`src/rtl/vend_pkg.sv`:
```
// rtl/vend_pkg.sv - shared vending-machine state codes, widths and sizing helpers
package vend_pkg;

  localparam int VEND_STATE_W    = 4;
  localparam int VEND_NUM_STATES = 10;

  typedef enum logic [VEND_STATE_W-1:0] {
    ST_IDLE     = 4'd0,
    ST_COIN_5   = 4'd1,
    ST_COIN_10  = 4'd2,
    ST_COIN_15  = 4'd3,
    ST_COIN_20  = 4'd4,
    ST_SEL_A    = 4'd5,
    ST_SEL_B    = 4'd6,
    ST_DISPENSE = 4'd7,
    ST_CHANGE   = 4'd8,
    ST_FAULT    = 4'd9
  } vend_state_e;

  function automatic int clog2(input int n);
    int r;
    int v;
    r = 0;
    v = n - 1;
    while (v > 0) begin
      r = r + 1;
      v = v >> 1;
    end
    return r;
  endfunction

  // Select ports are never narrower than one bit, even for a single entry.
  function automatic int sel_w(input int n);
    return (clog2(n) < 1) ? 1 : clog2(n);
  endfunction

endpackage

```
`src/rtl/state_hist.sv`:
```
// rtl/state_hist.sv - shift-register trace of previous codes with a read mux
module state_hist
  import vend_pkg::*;
#(
  parameter int DEPTH   = 4,
  parameter int W       = 4,
  parameter int RST_VAL = 0,
  localparam int SEL_W  = sel_w(DEPTH)
) (
  input  logic             i_clk,
  input  logic             i_rst_n,
  input  logic             i_shift,
  input  logic [W-1:0]     i_din,
  input  logic [SEL_W-1:0] i_sel,
  output logic [W-1:0]     o_dout
);

  localparam logic [W-1:0] LP_RST = RST_VAL[W-1:0];

  logic [W-1:0] r_mem [DEPTH];
  logic [W-1:0] w_dout;

  always_ff @(posedge i_clk or negedge i_rst_n) begin
    if (!i_rst_n) begin
      for (int i = 0; i < DEPTH; i++) begin
        r_mem[i] <= LP_RST;
      end
    end else if (i_shift) begin
      r_mem[0] <= i_din;
      for (int i = 1; i < DEPTH; i++) begin
        r_mem[i] <= r_mem[i-1];
      end
    end
  end

  // Out-of-range selects fall through to entry 0.
  always_comb begin
    w_dout = r_mem[0];
    for (int i = 1; i < DEPTH; i++) begin
      if (i_sel == SEL_W'(i)) begin
        w_dout = r_mem[i];
      end
    end
  end

  assign o_dout = w_dout;

endmodule

```
`src/rtl/state_memory_p.sv`:
```
// rtl/state_memory_p.sv - state register with load, illegal-code recovery, dwell timeout and history
module state_memory_p
  import vend_pkg::*;
#(
  parameter int STATE_W     = VEND_STATE_W,
  parameter int NUM_STATES  = VEND_NUM_STATES,
  parameter int RESET_STATE = int'(ST_IDLE),
  parameter int TIMEOUT     = 0,
  parameter int TMR_W       = 16,
  parameter int HIST_DEPTH  = 4,
  localparam int HSEL_W     = sel_w(HIST_DEPTH)
) (
  input  logic               i_clk,
  input  logic               i_rst_n,
  input  logic [STATE_W-1:0] i_ns,
  input  logic               i_ld,
  input  logic               i_clr,
  input  logic [HSEL_W-1:0]  i_hist_sel,
  output logic [STATE_W-1:0] o_cs,
  output logic [STATE_W-1:0] o_ps,
  output logic               o_chg,
  output logic               o_ill,
  output logic [TMR_W-1:0]   o_dwell,
  output logic               o_tout,
  output logic [STATE_W-1:0] o_hist_out
);

  localparam logic [STATE_W-1:0] LP_RST     = RESET_STATE[STATE_W-1:0];
  localparam logic [STATE_W:0]   LP_NUM     = NUM_STATES[STATE_W:0];
  localparam bit                 LP_TMO_EN  = (TIMEOUT != 0);
  localparam int                 LP_TMO_M1  = (TIMEOUT > 0) ? TIMEOUT - 1 : 0;
  localparam logic [TMR_W-1:0]   LP_TMO_LST = LP_TMO_M1[TMR_W-1:0];

  logic [STATE_W-1:0] r_cs;
  logic [STATE_W-1:0] r_ps;
  logic               r_chg;
  logic               r_ill;
  logic               r_tout;
  logic [TMR_W-1:0]   r_dwell;

  logic [STATE_W-1:0] w_target;
  logic               w_ns_legal;
  logic               w_expire;
  logic               w_ill_set;
  logic               w_is_tout;
  logic               w_change;

  assign w_ns_legal = ({1'b0, i_ns} < LP_NUM);
  assign w_expire   = LP_TMO_EN && (r_cs != LP_RST) && (r_dwell == LP_TMO_LST);

  // Target selection: clear, illegal load, legal load, timeout, hold.
  always_comb begin
    w_target  = r_cs;
    w_ill_set = 1'b0;
    w_is_tout = 1'b0;
    if (i_clr) begin
      w_target = LP_RST;
    end else if (i_ld && !w_ns_legal) begin
      w_target  = LP_RST;
      w_ill_set = 1'b1;
    end else if (i_ld) begin
      w_target = i_ns;
    end else if (w_expire) begin
      w_target  = LP_RST;
      w_is_tout = 1'b1;
    end
    w_change = (w_target != r_cs);
  end

  always_ff @(posedge i_clk or negedge i_rst_n) begin
    if (!i_rst_n) begin
      r_cs    <= LP_RST;
      r_ps    <= LP_RST;
      r_chg   <= 1'b0;
      r_ill   <= 1'b0;
      r_tout  <= 1'b0;
      r_dwell <= '0;
    end else begin
      r_cs   <= w_target;
      r_chg  <= w_change;
      r_tout <= w_is_tout;
      if (w_change) begin
        r_ps    <= r_cs;
        r_dwell <= '0;
      end else if (~&r_dwell) begin
        r_dwell <= r_dwell + 1'b1;
      end
      if (i_clr) begin
        r_ill <= 1'b0;
      end else if (w_ill_set) begin
        r_ill <= 1'b1;
      end
    end
  end

  state_hist #(
    .DEPTH   (HIST_DEPTH),
    .W       (STATE_W),
    .RST_VAL (RESET_STATE)
  ) u_hist (
    .i_clk   (i_clk),
    .i_rst_n (i_rst_n),
    .i_shift (w_change),
    .i_din   (r_cs),
    .i_sel   (i_hist_sel),
    .o_dout  (o_hist_out)
  );

  assign o_cs    = r_cs;
  assign o_ps    = r_ps;
  assign o_chg   = r_chg;
  assign o_ill   = r_ill;
  assign o_dwell = r_dwell;
  assign o_tout  = r_tout;

endmodule
```
`config.mk`:
```
export PLATFORM = asap7
export DESIGN_NAME = state_memory_p
export DESIGN_NICKNAME = d
export VERILOG_FILES = /design/src/rtl/vend_pkg.sv /design/src/rtl/state_hist.sv /design/src/rtl/state_memory_p.sv
export SDC_FILE = /design/constraint.sdc
export NUM_CORES = 1
export LEC_CHECK = 0
export BUFFER_PORTS_ARGS = -buffer_cell BUFx2_ASAP7_75t_R
export CAP_MARGIN = 20
export CORE_ASPECT_RATIO = 0.5
export CORE_MARGIN = 1.2
export CORE_UTILIZATION = 55
export CORNER = TC
export CTS_CLUSTER_DIAMETER = 8
export CTS_CLUSTER_SIZE = 40
export DETAILED_ROUTE_END_ITERATION = 8
export GPL_TIMING_DRIVEN = 0
export PLACE_DENSITY = 0.91
export SETUP_SLACK_MARGIN = 10.0
export SYNTH_ARGS = -nofsm -noshare
export SYNTH_HDL_FRONTEND = slang
export SYNTH_SLANG_ARGS = --single-unit
```
`constraint.sdc`:
```
# times in ps, capacitances in fF
create_clock -name i_clk -period 860 [get_ports i_clk]
set_clock_uncertainty 10 [all_clocks]
set_input_delay 86 -clock i_clk [delete_from_list [all_inputs] [get_ports i_clk]]
set_output_delay 86 -clock i_clk [all_outputs]
set_load 5 [all_outputs]
```
==> metrics.md, run 1 <==
| Metric | Value |
|---|---|
| M4 wire length | 46 um |
| Final cycle utilization of the critical path | 42.09% |
| Critical Path Start Type | flop |
| Wire length of the first global-routing pass | 861 um |
| Clock transition at path regs | 37 ps |
| Count of vias placed by the detailed router | 2202 |
| Number of DRC violations after detailed-routing iteration 0 | 62 |
| Max-slew headroom at the worst pin | 47.40% |
| Number of global-route vias before repair | 2005 |
| Area of the die | 99.62 um2 |
| Setup TNS | 0 ps |
| Syn Std Cell Area | 30.71 um2 |
| Arrival time at the worst endpoint | 392 ps |
| Starting Density | 57.13% |
| Placed Instance Area | 36.20 um2 |
| Transition time of the tightest slew-check pin | 168.3 ps |
| Antenna Violating Nets Remaining | 0 |
| RD Place Congestion | 0.5638 |
| Total clock buffers created by CTS | 5 |
| Number of port buffers | 38 |
| Syn Inst Count | 220 |
| Maximum achievable frequency | 2.762 GHz |
| Antenna diode instance count | 0 |
| Die height | 7.683 um |
| Synth cell types | 27 |
| Number of remaining DRC errors | 0 |
| Period minus WS final | 362.0 ps |
| Ratio of cells with drive above 1 in the final layout | 39.93% |
| Worst Path Class, Setup | reg -> reg |
| Mapped Avg Cell Area | 0.1396 um2 |
| Standard-cell row count | 19 |
| Worst EP required | 889 ps |
| Setup Viol. Count Final | 0 |
| M3 wire len | 257 um |
| Seq/Total Area, Yosys | 46.91% |
| Synthesis-to-layout area growth | 19.80% |
| Max Fanout on Critical Path | 10 |
| DP HPWL | 400 um |
| Number of nets in the layout | 312 |
| Largest net degree at the start of global routing | 39 |
| Pre-CTS worst setup slack | 472.2 ps |
| Clock tree from TritonCTS | built |
| Iteration count of the initial detailed-routing pass | 2 |
| Core area | 53.74 um2 |
| Element type at the critical path end | flop |
| Via density per instance | 6.457 |
| Post-Route Hold Slack | 41.60 ps |
| Maximum buffer depth of the clock tree | 2 |
| Overall routing resource usage | 6.588% |
| Summed area of non-filler cells in the final layout | 36.79 um2 |
| Detailed-route wire length per cell | 1.510 um |
| Unrepaired setup endpoints after global routing | false |
| Final-report max-slew violation count | 0 |
| Root Buffer | BUFx2 |
| Share of the core filled with cells | 68.45% |
| Final wirelength | 515 um |
| H-tree depth | 2 |
| Die width | 12.97 um |
| I/O pins | 41 |
| Total grt overflow | 0 |
| Synth Register Bits | 38 |
| # clock sinks | 38 |
| Worst setup margin | 498.0 ps |
| CTS resizes | 0 |
| Max cap viols | 0 |
| Count of synthesis-stage warnings from yosys | 1 |
| Run status | complete, no violations |
| Clock Latency Late Sink | 55 ps |
| Reported leakage power | 0.02654 uW |
| Power Density | 3898 nW/um2 |
| Setup Fix Bufs, Post-CTS | 0 |
| Min-delay worst type | in -> async |
| Hold buffer count at CTS | 0 |
| Total count of hold-check failures in the final report | 0 |
| WL M2 | 189 um |
| Maximum resistive drop on vdd | 1.690 mV |
## layout make-up
| type | instances | area, um2 |
|---|---|---|
| Buffer | 16 | 1.312 |
| Clock buffer | 7 | 0.5103 |
| Clock inverter | 1 | 0.07290 |
| Fill cell | 272 | 16.96 |
| Inverter | 37 | 1.633 |
| Multi-Input combinational cell | 127 | 13.27 |
| Sequential cell | 38 | 14.41 |
| Tap cell | 38 | 1.108 |
| Tie cell | 39 | 1.706 |
| Timing Repair Buffer | 38 | 2.770 |
## kinds of logic after synthesis
logic type                share of synthesized area, %
DFF                                              46.91
buffers and inverters                            9.592
AOI/OAI and AO/OA                                24.83
and+or+nand+nor                                  14.20
xor gates and xnor gates                         4.179
other                                           0.2849
## worst paths after layout
check,start,to,slack [ps],depth (start not counted)
max in group asynchronous,i_rst_n,o_cs[3],755,1
worst min-delay path,i_rst_n,o_dwell[13],42,1
worst min register to register,u_hist.r_mem[10],u_hist.r_mem[10],51,1
min in group i_clk,u_hist.r_mem[10],u_hist.r_mem[10],51,1
worst max-delay path,o_dwell[0],o_dwell[11],498,6
worst max register to register,o_dwell[0],o_dwell[11],498,6
## sequential cells by signal (all words and copies together), names as in the netlist
| register | flops |
|---|---|
| o_chg | 1 |
| o_cs | 4 |
| o_dwell | 16 |
| o_ill | 1 |
| o_ps | 4 |
| u_hist.r_mem | 12 |
## metal layers
layer / track usage (%) / vias to the layer above / part of all wire (%)
M5: 2.054 / 0 / 4.3
M7: 0 / - / 0
M4: 2.586 / 34 / 8.9
M3: 13.31 / 118 / 50
M2: 14.33 / 1208 / 37
M1: - / 842 / -
M6: 0 / 0 / 0
## synthesized netlist by cell type (all sizes together)
cell type  instances  area share (%)
OR5                1            0.38
AND4               2            0.66
DFFASRHQN         38              47
OR3               13             3.7
TIEHI              1            0.14
AO22               1            0.43
OA21              30              10
TIELO              1            0.14
XOR2               1            0.52
AO21              12             3.4
AOI21             11             4.2
XNOR2              7             3.7
BUF               16             4.3
NAND2              9             2.6
INV               37             5.3
NOR2              11             3.5
AND3               3            0.85
OR4                3             1.1
OR2                3            0.85
OA211             11             4.2
AND2               2            0.57
OAI21              7             2.7
## layout by cell type (no fill, tap or decap), drive strengths merged
master and instances:
AND2 2, AND3 3, AND4 2, AO21 12
AO22 1, AOI21 11, BUF 61, DFFASRHQN 38
INV 38, NAND2 9, NOR2 11, OA21 30
OA211 11, OAI21 7, OR2 3, OR3 13
OR4 3, OR5 1, TIEHI 38, TIELO 1
XNOR2 7, XOR2 1
## metrics by stage
stage,power (uW),cells
6_report,143.4,341
5_1_grt,148.3,341
4_1_cts,143.5,341
3_5_place_dp,119.0,333
3_3_place_gp,118.0,333
2_1_floorplan,107.7,257
## power breakdown
group	internal (uW)	switching [uW]	leakage, uW
sequential	53.4	9.09	0.00617
clock	8.65	17.1	0.000554
combinational	25.0	30.1	0.0198
## critical path, cell delays in order, from the launching register on
cell and delay, ps:
DFFASRHQNx1 80, OR5x1 64, OR4x2 59, OR4x2 62, NOR2x2 20, BUFx6f 23, OA211x2 26
Power figures use the tool's default switching activity.
==> run 2, diff against run 1 <==
--- a/config.mk
+++ b/config.mk
@@ -9,13 +9,13 @@
 export CAP_MARGIN = 20
 export CORE_ASPECT_RATIO = 0.5
 export CORE_MARGIN = 1.2
-export CORE_UTILIZATION = 55
+export CORE_UTILIZATION = 51
 export CORNER = TC
 export CTS_CLUSTER_DIAMETER = 8
 export CTS_CLUSTER_SIZE = 40
 export DETAILED_ROUTE_END_ITERATION = 8
 export GPL_TIMING_DRIVEN = 0
-export PLACE_DENSITY = 0.91
+export PLACE_DENSITY = 0.89
 export SETUP_SLACK_MARGIN = 10.0
 export SYNTH_ARGS = -nofsm -noshare
 export SYNTH_HDL_FRONTEND = slang
==> constraint.sdc (replaced) <==
# times in ps, capacitances in fF
create_clock -name i_clk -period 325 [get_ports i_clk]
set_clock_uncertainty 10 [all_clocks]
set_input_delay 32.5 -clock i_clk [delete_from_list [all_inputs] [get_ports i_clk]]
set_output_delay 32.5 -clock i_clk [all_outputs]
set_load 5 [all_outputs]
==> run 2 against run 1 <==
  * The flow now finishes with violations (setup timing)
  * Hold slack got worse by 39 ps
  * Final area increased by 4.0%
  * Die area increased by 5.9%
  * First-iteration DRC count decreased by 3.2%
  * Maximum frequency increased by 11%
  * Critical path depth unchanged
  * Worst setup slack got worse by 500 ps
  * Clock power increased to 3.9 times the previous value
  * Sequential cell count unchanged
  * Sequential share of layout area decreased by 1.5 points
  * Total power increased to 2.9 times the previous value
==> metrics.md, run 2 (synthesis results as in run 1) <==
| Metric | Value |
|---|---|
| Run status | finished with violations |
| Failing checks | setup timing |
| M4 wire length | 50 um |
| Final cycle utilization of the critical path | 100.1% |
| Element type at the critical path end | flop |
| Total Power Consumption | 421.6 uW |
| Placed Instance Area | 36.22 um2 |
| Clock tree from TritonCTS | built |
| Maximum resistive drop on vdd | 4.531 mV |
| Standard-cell row count | 19 |
| Endpoint of the worst register-to-register path | o_dwell[5] |
| Max cap viols | 0 |
| Period minus WS final | 325.2 ps |
| Power Density | 11020 nW/um2 |
| Largest net degree at the start of global routing | 39 |
| # clock sinks | 38 |
| Instance count along the most critical hold path | 2 |
| Cell type of the slowest stage on the worst timing path | DFFASRHQNx1 |
| Die height | 7.887 um |
| Commonest cells after routing, fill and taps aside | 48 x BUFx2, 38 x DFFASRHQNx1, 38 x TIEHIx1, 35 x INVx1, 30 x OA21x2 |
| Overall routing resource usage | 7.121% |
| Maximum achievable frequency | 3.075 GHz |
| Summed area of non-filler cells in the final layout | 38.27 um2 |
| Core area | 55.96 um2 |
| Number of port buffers | 38 |
| Startpoint of the most critical hold path | i_ns[2] |
| Total grt overflow | 0 |
| Maximum buffer depth of the clock tree | 2 |
| Reg2Reg Setup Slack | -0.2 ps |
| Count of vias placed by the detailed router | 2306 |
| Cell type group with the largest total delay on the critical path | simple AND/OR/NAND/NOR gates |
| Final-report max-slew violation count | 0 |
| WL M2 | 203 um |
| Reported leakage power | 0.02925 uW |
| Area of the die | 105.5 um2 |
| Antenna diode instance count | 0 |
| Number of nets in the layout | 324 |
| Worst setup margin | -0.1836 ps |
| Unrepaired setup endpoints after global routing | true |
| Iteration count of the initial detailed-routing pass | 4 |
| Flip-flop count of the largest register, all copies and words added | 16 |
| Most frequent cell on the critical path | OR4x2 |
| Arrival time at the worst endpoint | 357 ps |
| Die width | 13.37 um |
| Total count of hold-check failures in the final report | 0 |
| Max layer used | M5 |
| Starting Density | 54.87% |
| Final wirelength | 589 um |
| Post-Route Hold Slack | 2.361 ps |
| H-tree depth | 2 |
| Setup Viol. Count Final | 3 |
| Ratio of cells with drive above 1 in the final layout | 42.54% |
| Antenna Violating Nets Remaining | 0 |
| Min-delay worst type | in -> reg |
| Number of remaining DRC errors | 0 |
| Worst Path Class, Setup | reg -> reg |
| Root Buffer | BUFx4 |
| Number of global-route vias before repair | 2138 |
| Setup TNS | -0.2663 ps |
| DP HPWL | 421.7 um |
| Maximum cell stage delay along the critical path | 65 ps |
| Clock transition at path regs | 24 ps |
| M3 wire len | 307 um |
| Synthesis-to-layout area growth | 24.65% |
| Reg2Reg Launch Point | o_dwell[2] |
| Worst path cell trace | OR5x1 -> OR4x2 -> OR4x2 -> NOR2x2 -> BUFx3 -> OA21x2 |
| I/O pins | 41 |
| Transition time of the tightest slew-check pin | 167.4 ps |
| Number of cell instances on the worst register-to-register path | 6 |
| Destination of the worst hold path | o_cs[2] |
| Total clock buffers created by CTS | 5 |
| Number of DRC violations after detailed-routing iteration 0 | 60 |
| Via density per instance | 6.533 |
| Total buffers and inverters traversed by the critical path | 1 |
| Max Fanout on Critical Path | 5 |
| Critical Path Start Type | flop |
| RD Place Congestion | 0.5617 |
| Pre-CTS worst setup slack | -30.18 ps |
| Detailed-route wire length per cell | 1.669 um |
| Clock Latency Late Sink | 57 ps |
| Wire length of the first global-routing pass | 960 um |
| Max-slew headroom at the worst pin | 47.68% |
| Most frequent standard cell in the layout excluding fill and tap cells | BUFx2 |
| Worst EP required | 357 ps |
[run 2: changes by cell type in the layout (fill, tap and decap cells not counted)]
cell	previous run	this run
BUFx3	5	16
INVx1	36	35
INVx2	1	2
BUFx2	55	48
BUFx10	0	1
INVx3	1	0
BUFx4f	0	1
INVx4	0	1
BUFx8	0	1
BUFx4	0	5
[run 2: worst reg2reg max path, stage delays in order, from the launching register on]
cell         delay [ps]
DFFASRHQNx1          65
OR5x1                56
OR4x2                50
OR4x2                57
NOR2x2               23
BUFx3                27
OA21x2               23
[run 2: through the flow]
stage	utilization [%]	cells
6_report	68.40	353
3_3_place_gp	64.72	333
2_1_floorplan	-	257
4_1_cts	68.40	353
3_5_place_dp	64.72	333
5_1_grt	68.40	353
[run 2: where the power goes]
group	switching, uW	total [uW]	internal, uW
sequential	23.0	165	142
combinational	83.9	156	71.8
clock	48.8	101	52.4
total	156	422	266
[run 2: worst max-delay path by stage]
stage                     startpoint     endpoint  depth (start not counted)
final                     o_dwell[2]   o_dwell[5]                          6
after global routing      o_dwell[2]   o_dwell[5]                          6
after CTS                 o_dwell[2]   o_dwell[3]                          6
after detailed placement  o_dwell[0]  o_dwell[11]                          6
after global placement    o_dwell[0]  o_dwell[11]                          6
after floorplan           o_dwell[0]  o_dwell[11]                          6
[run 2: metal layers]
metal,GRT usage [%],up-vias
M7,0,-
M6,0,0
M5,2.615,0
M4,1.880,32
M3,15.63,148
M2,14.55,1260
M1,-,866
[run 2: repair_timing]
action                                  CTS  global route
pin swaps                                 9             4
cloned                                    1             0
setup buffers                            10             0
hold buffers                              1             0
endpoints found under the setup margin   28            14
resized for setup                         3             0
endpoints found under the hold margin    38             0
[run 2: layout make-up]
class,instances,area [um2]
Buffer,16,1.356
Clock buffer,7,0.8894
Clock inverter,1,0.08748
Fill cell,257,17.69
Inverter,37,1.648
Multi-Input combinational cell,127,13.27
Sequential cell,38,14.41
Tap cell,38,1.108
Tie cell,39,1.706
Timing Repair Buffer,50,3.805
==> run 3, diff against run 2 <==
--- a/config.mk
+++ b/config.mk
@@ -17,6 +17,7 @@
 export GPL_TIMING_DRIVEN = 0
 export PLACE_DENSITY = 0.89
 export SETUP_SLACK_MARGIN = 10.0
+export SKIP_CTS_REPAIR_TIMING = 1
 export SYNTH_ARGS = -nofsm -noshare
 export SYNTH_HDL_FRONTEND = slang
 export SYNTH_SLANG_ARGS = --single-unit
==> run 3 against run 2 <==
  * The run still ends with setup timing unresolved
  * Utilization decreased by 0.23 points
  * Critical path depth unchanged
  * Register-to-register slack lost 29 ps
  * Hold slack gained 0.40 ps
  * Worst setup slack got worse by 29 ps
  * Sequential power barely moved
  * Global-route usage decreased by 0.40 points
  * Sequential cell count unchanged
  * Maximum frequency is 8.1% lower
  * First-iteration DRC count up 8.3%
  * Routed wire length down 4.4%
==> metrics.md, run 3 (synthesis results as in run 1) <==
| Metric | Value |
|---|---|
| Commonest cells after routing, fill and taps aside | 47 x BUFx2, 38 x DFFASRHQNx1, 38 x TIEHIx1, 35 x INVx1, 30 x OA21x2 |
| Clock transition at path regs | 23 ps |
| Via density per instance | 6.402 |
| Total placed cells including tap cells | 333 |
| DP HPWL | 421.7 um |
| Starting Density | 54.87% |
| Unrepaired setup endpoints after global routing | true |
| Reported leakage power | 0.02905 uW |
| Sequential Power Share | 39.9% |
| Max-slew headroom at the worst pin | 47.37% |
| Count of vias placed by the detailed router | 2247 |
| Final Non-Filler Cells | 351 |
| Final wirelength | 563 um |
| Power Density | 10950 nW/um2 |
| # clock sinks | 38 |
| Pre-CTS worst setup slack | -30.18 ps |
| Number of DRC violations after detailed-routing iteration 0 | 65 |
| M3 wire len | 288 um |
| Final-report max-slew violation count | 0 |
| Final cycle utilization of the critical path | 108.9% |
| Antenna Violating Nets Remaining | 0 |
| Switching part of the total power | 36.76% |
| Worst setup margin | -28.78 ps |
| RD Place Congestion | 0.5617 |
| Core area | 55.96 um2 |
| Min-delay worst type | in -> reg |
| Antenna diode instance count | 0 |
| Number of global-route vias before repair | 2038 |
| Total Power Consumption | 417.5 uW |
| Total count of hold-check failures in the final report | 0 |
| Summed area of non-filler cells in the final layout | 38.14 um2 |
| Worst path cell trace | OR5x1 -> OR4x2 -> OR4x2 -> NOR2x2 -> BUFx6f -> OA211x2 |
| Largest net degree at the start of global routing | 39 |
| Synthesis-to-layout area growth | 24.22% |
| Element type at the critical path end | flop |
| Max Fanout on Critical Path | 10 |
| Cell type of the slowest stage on the worst timing path | DFFASRHQNx1 |
| Number of port buffers | 38 |
| Maximum buffer depth of the clock tree | 2 |
| Arrival time at the worst endpoint | 384 ps |
| Die width | 13.37 um |
| Total clock buffers created by CTS | 5 |
| Iteration count of the initial detailed-routing pass | 4 |
| Failing checks | setup timing |
| Wire length of the first global-routing pass | 905 um |
| M4 wire length | 45 um |
| Multi-input logic area | 13.27 um2 |
| Worst Path Class, Setup | reg -> reg |
| Die height | 7.887 um |
| Area occupied by registers | 14.41 um2 |
| Ratio of cells with drive above 1 in the final layout | 42.17% |
| H-tree depth | 2 |
| Instance count along the most critical hold path | 2 |
| Standard-cell row count | 19 |
| Most frequent standard cell in the layout excluding fill and tap cells | BUFx2 |
| Clock Latency Late Sink | 56 ps |
| Worst EP required | 355 ps |
| Number of nets in the layout | 322 |
| Root Buffer | BUFx4 |
| Number of filler instances in the final layout | 261 |
| Number of cell instances on the worst register-to-register path | 6 |
| Max cap viols | 0 |
| Clock share of power | 24.0% |
| Period minus WS final | 353.8 ps |
| Maximum achievable frequency | 2.827 GHz |
| Total grt overflow | 0 |
| Detailed-route wire length per cell | 1.604 um |
| Cell-internal power | 264.0 uW |
| Switching power summed over all nets | 153.5 uW |
| Most frequent cell on the critical path | OR4x2 |
| Maximum cell stage delay along the critical path | 76 ps |
| Maximum resistive drop on vdd | 4.472 mV |
| Overall routing resource usage | 6.718% |
| Critical Path Start Type | flop |
| Area of the die | 105.5 um2 |
| Number of remaining DRC errors | 0 |
| WL M2 | 205 um |
| I/O pins | 41 |
| Transition time of the tightest slew-check pin | 168.4 ps |
| Run status | finished with violations |
| Combinational Power Share | 36.1% |
| Placed Instance Area | 36.22 um2 |
| Post-Route Hold Slack | 2.761 ps |
| Setup Viol. Count Final | 16 |
| Clock tree from TritonCTS | built |
| Flip-flop count of the largest register, all copies and words added | 16 |
==> run 3: cell count changes in the layout (fill, tap and decap cells not counted), sizes merged <==
cell,previous run,this run
BUF,73,71
==> run 3: power groups by stage <==
stage          Clock [uW]  Combinational, uW  Sequential (uW)
2_1_floorplan           0                119              166
3_3_place_gp            0                144              169
3_5_place_dp            0                146              170
4_1_cts               100                147              166
5_1_grt               104                159              168
6_report              100                151              166
==> run 3: metrics by stage <==
| stage | setup TNS, ps | util [%] |
|---|---|---|
| final | -352.5 | 68.16 |
| after global routing | -409.0 | 68.16 |
| after CTS | -401.4 | 66.47 |
| after detailed placement | -379.2 | 64.72 |
| after global placement | -285.8 | 64.72 |
| after floorplan | -76.22 | - |
==> run 3: metal layers <==
metal | track usage, % | vias up | part of all wire (%)
M5 | 2.615 | 0 | 4.1
M7 | 0 | - | 0
M2 | 14.20 | 1215 | 36
M4 | 1.842 | 32 | 8.0
M3 | 14.15 | 138 | 51
M1 | - | 862 | -
M6 | 0 | 0 | 0
==> run 3: final cells by class <==
class / instances / share of cell area (%)
plain buffers: 16 / 3.670
clock buffers: 7 / 2.332
clock inverters: 1 / 0.2294
inverters: 37 / 4.320
multi-input cells: 127 / 34.79
flip-flops and latches: 38 / 37.77
well taps: 38 / 2.905
tie cells: 39 / 4.472
repair buffers: 48 / 9.518
==> run 3: critical path: cells and delay by family, from the launching register on <==
kind | cells | cell delay, ps
flip-flops | 1 | 76
AO/OA/AOI/OAI | 1 | 26
AND/OR/NAND/NOR | 4 | 200
buffers and inverters | 1 | 24
==> run 3: final timing paths <==
check | from | slack, ps | end
setup / recovery | o_dwell[0] | -29 | o_dwell[11]
hold / removal | i_ns[2] | 3 | o_cs[2]
setup reg to reg | o_dwell[0] | -29 | o_dwell[11]
hold reg to reg | u_hist.r_mem[11] | 54 | u_hist.r_mem[11]
max in group asynchronous | i_rst_n | 261 | o_dwell[11]
min in group asynchronous | i_rst_n | 5 | o_cs[1]
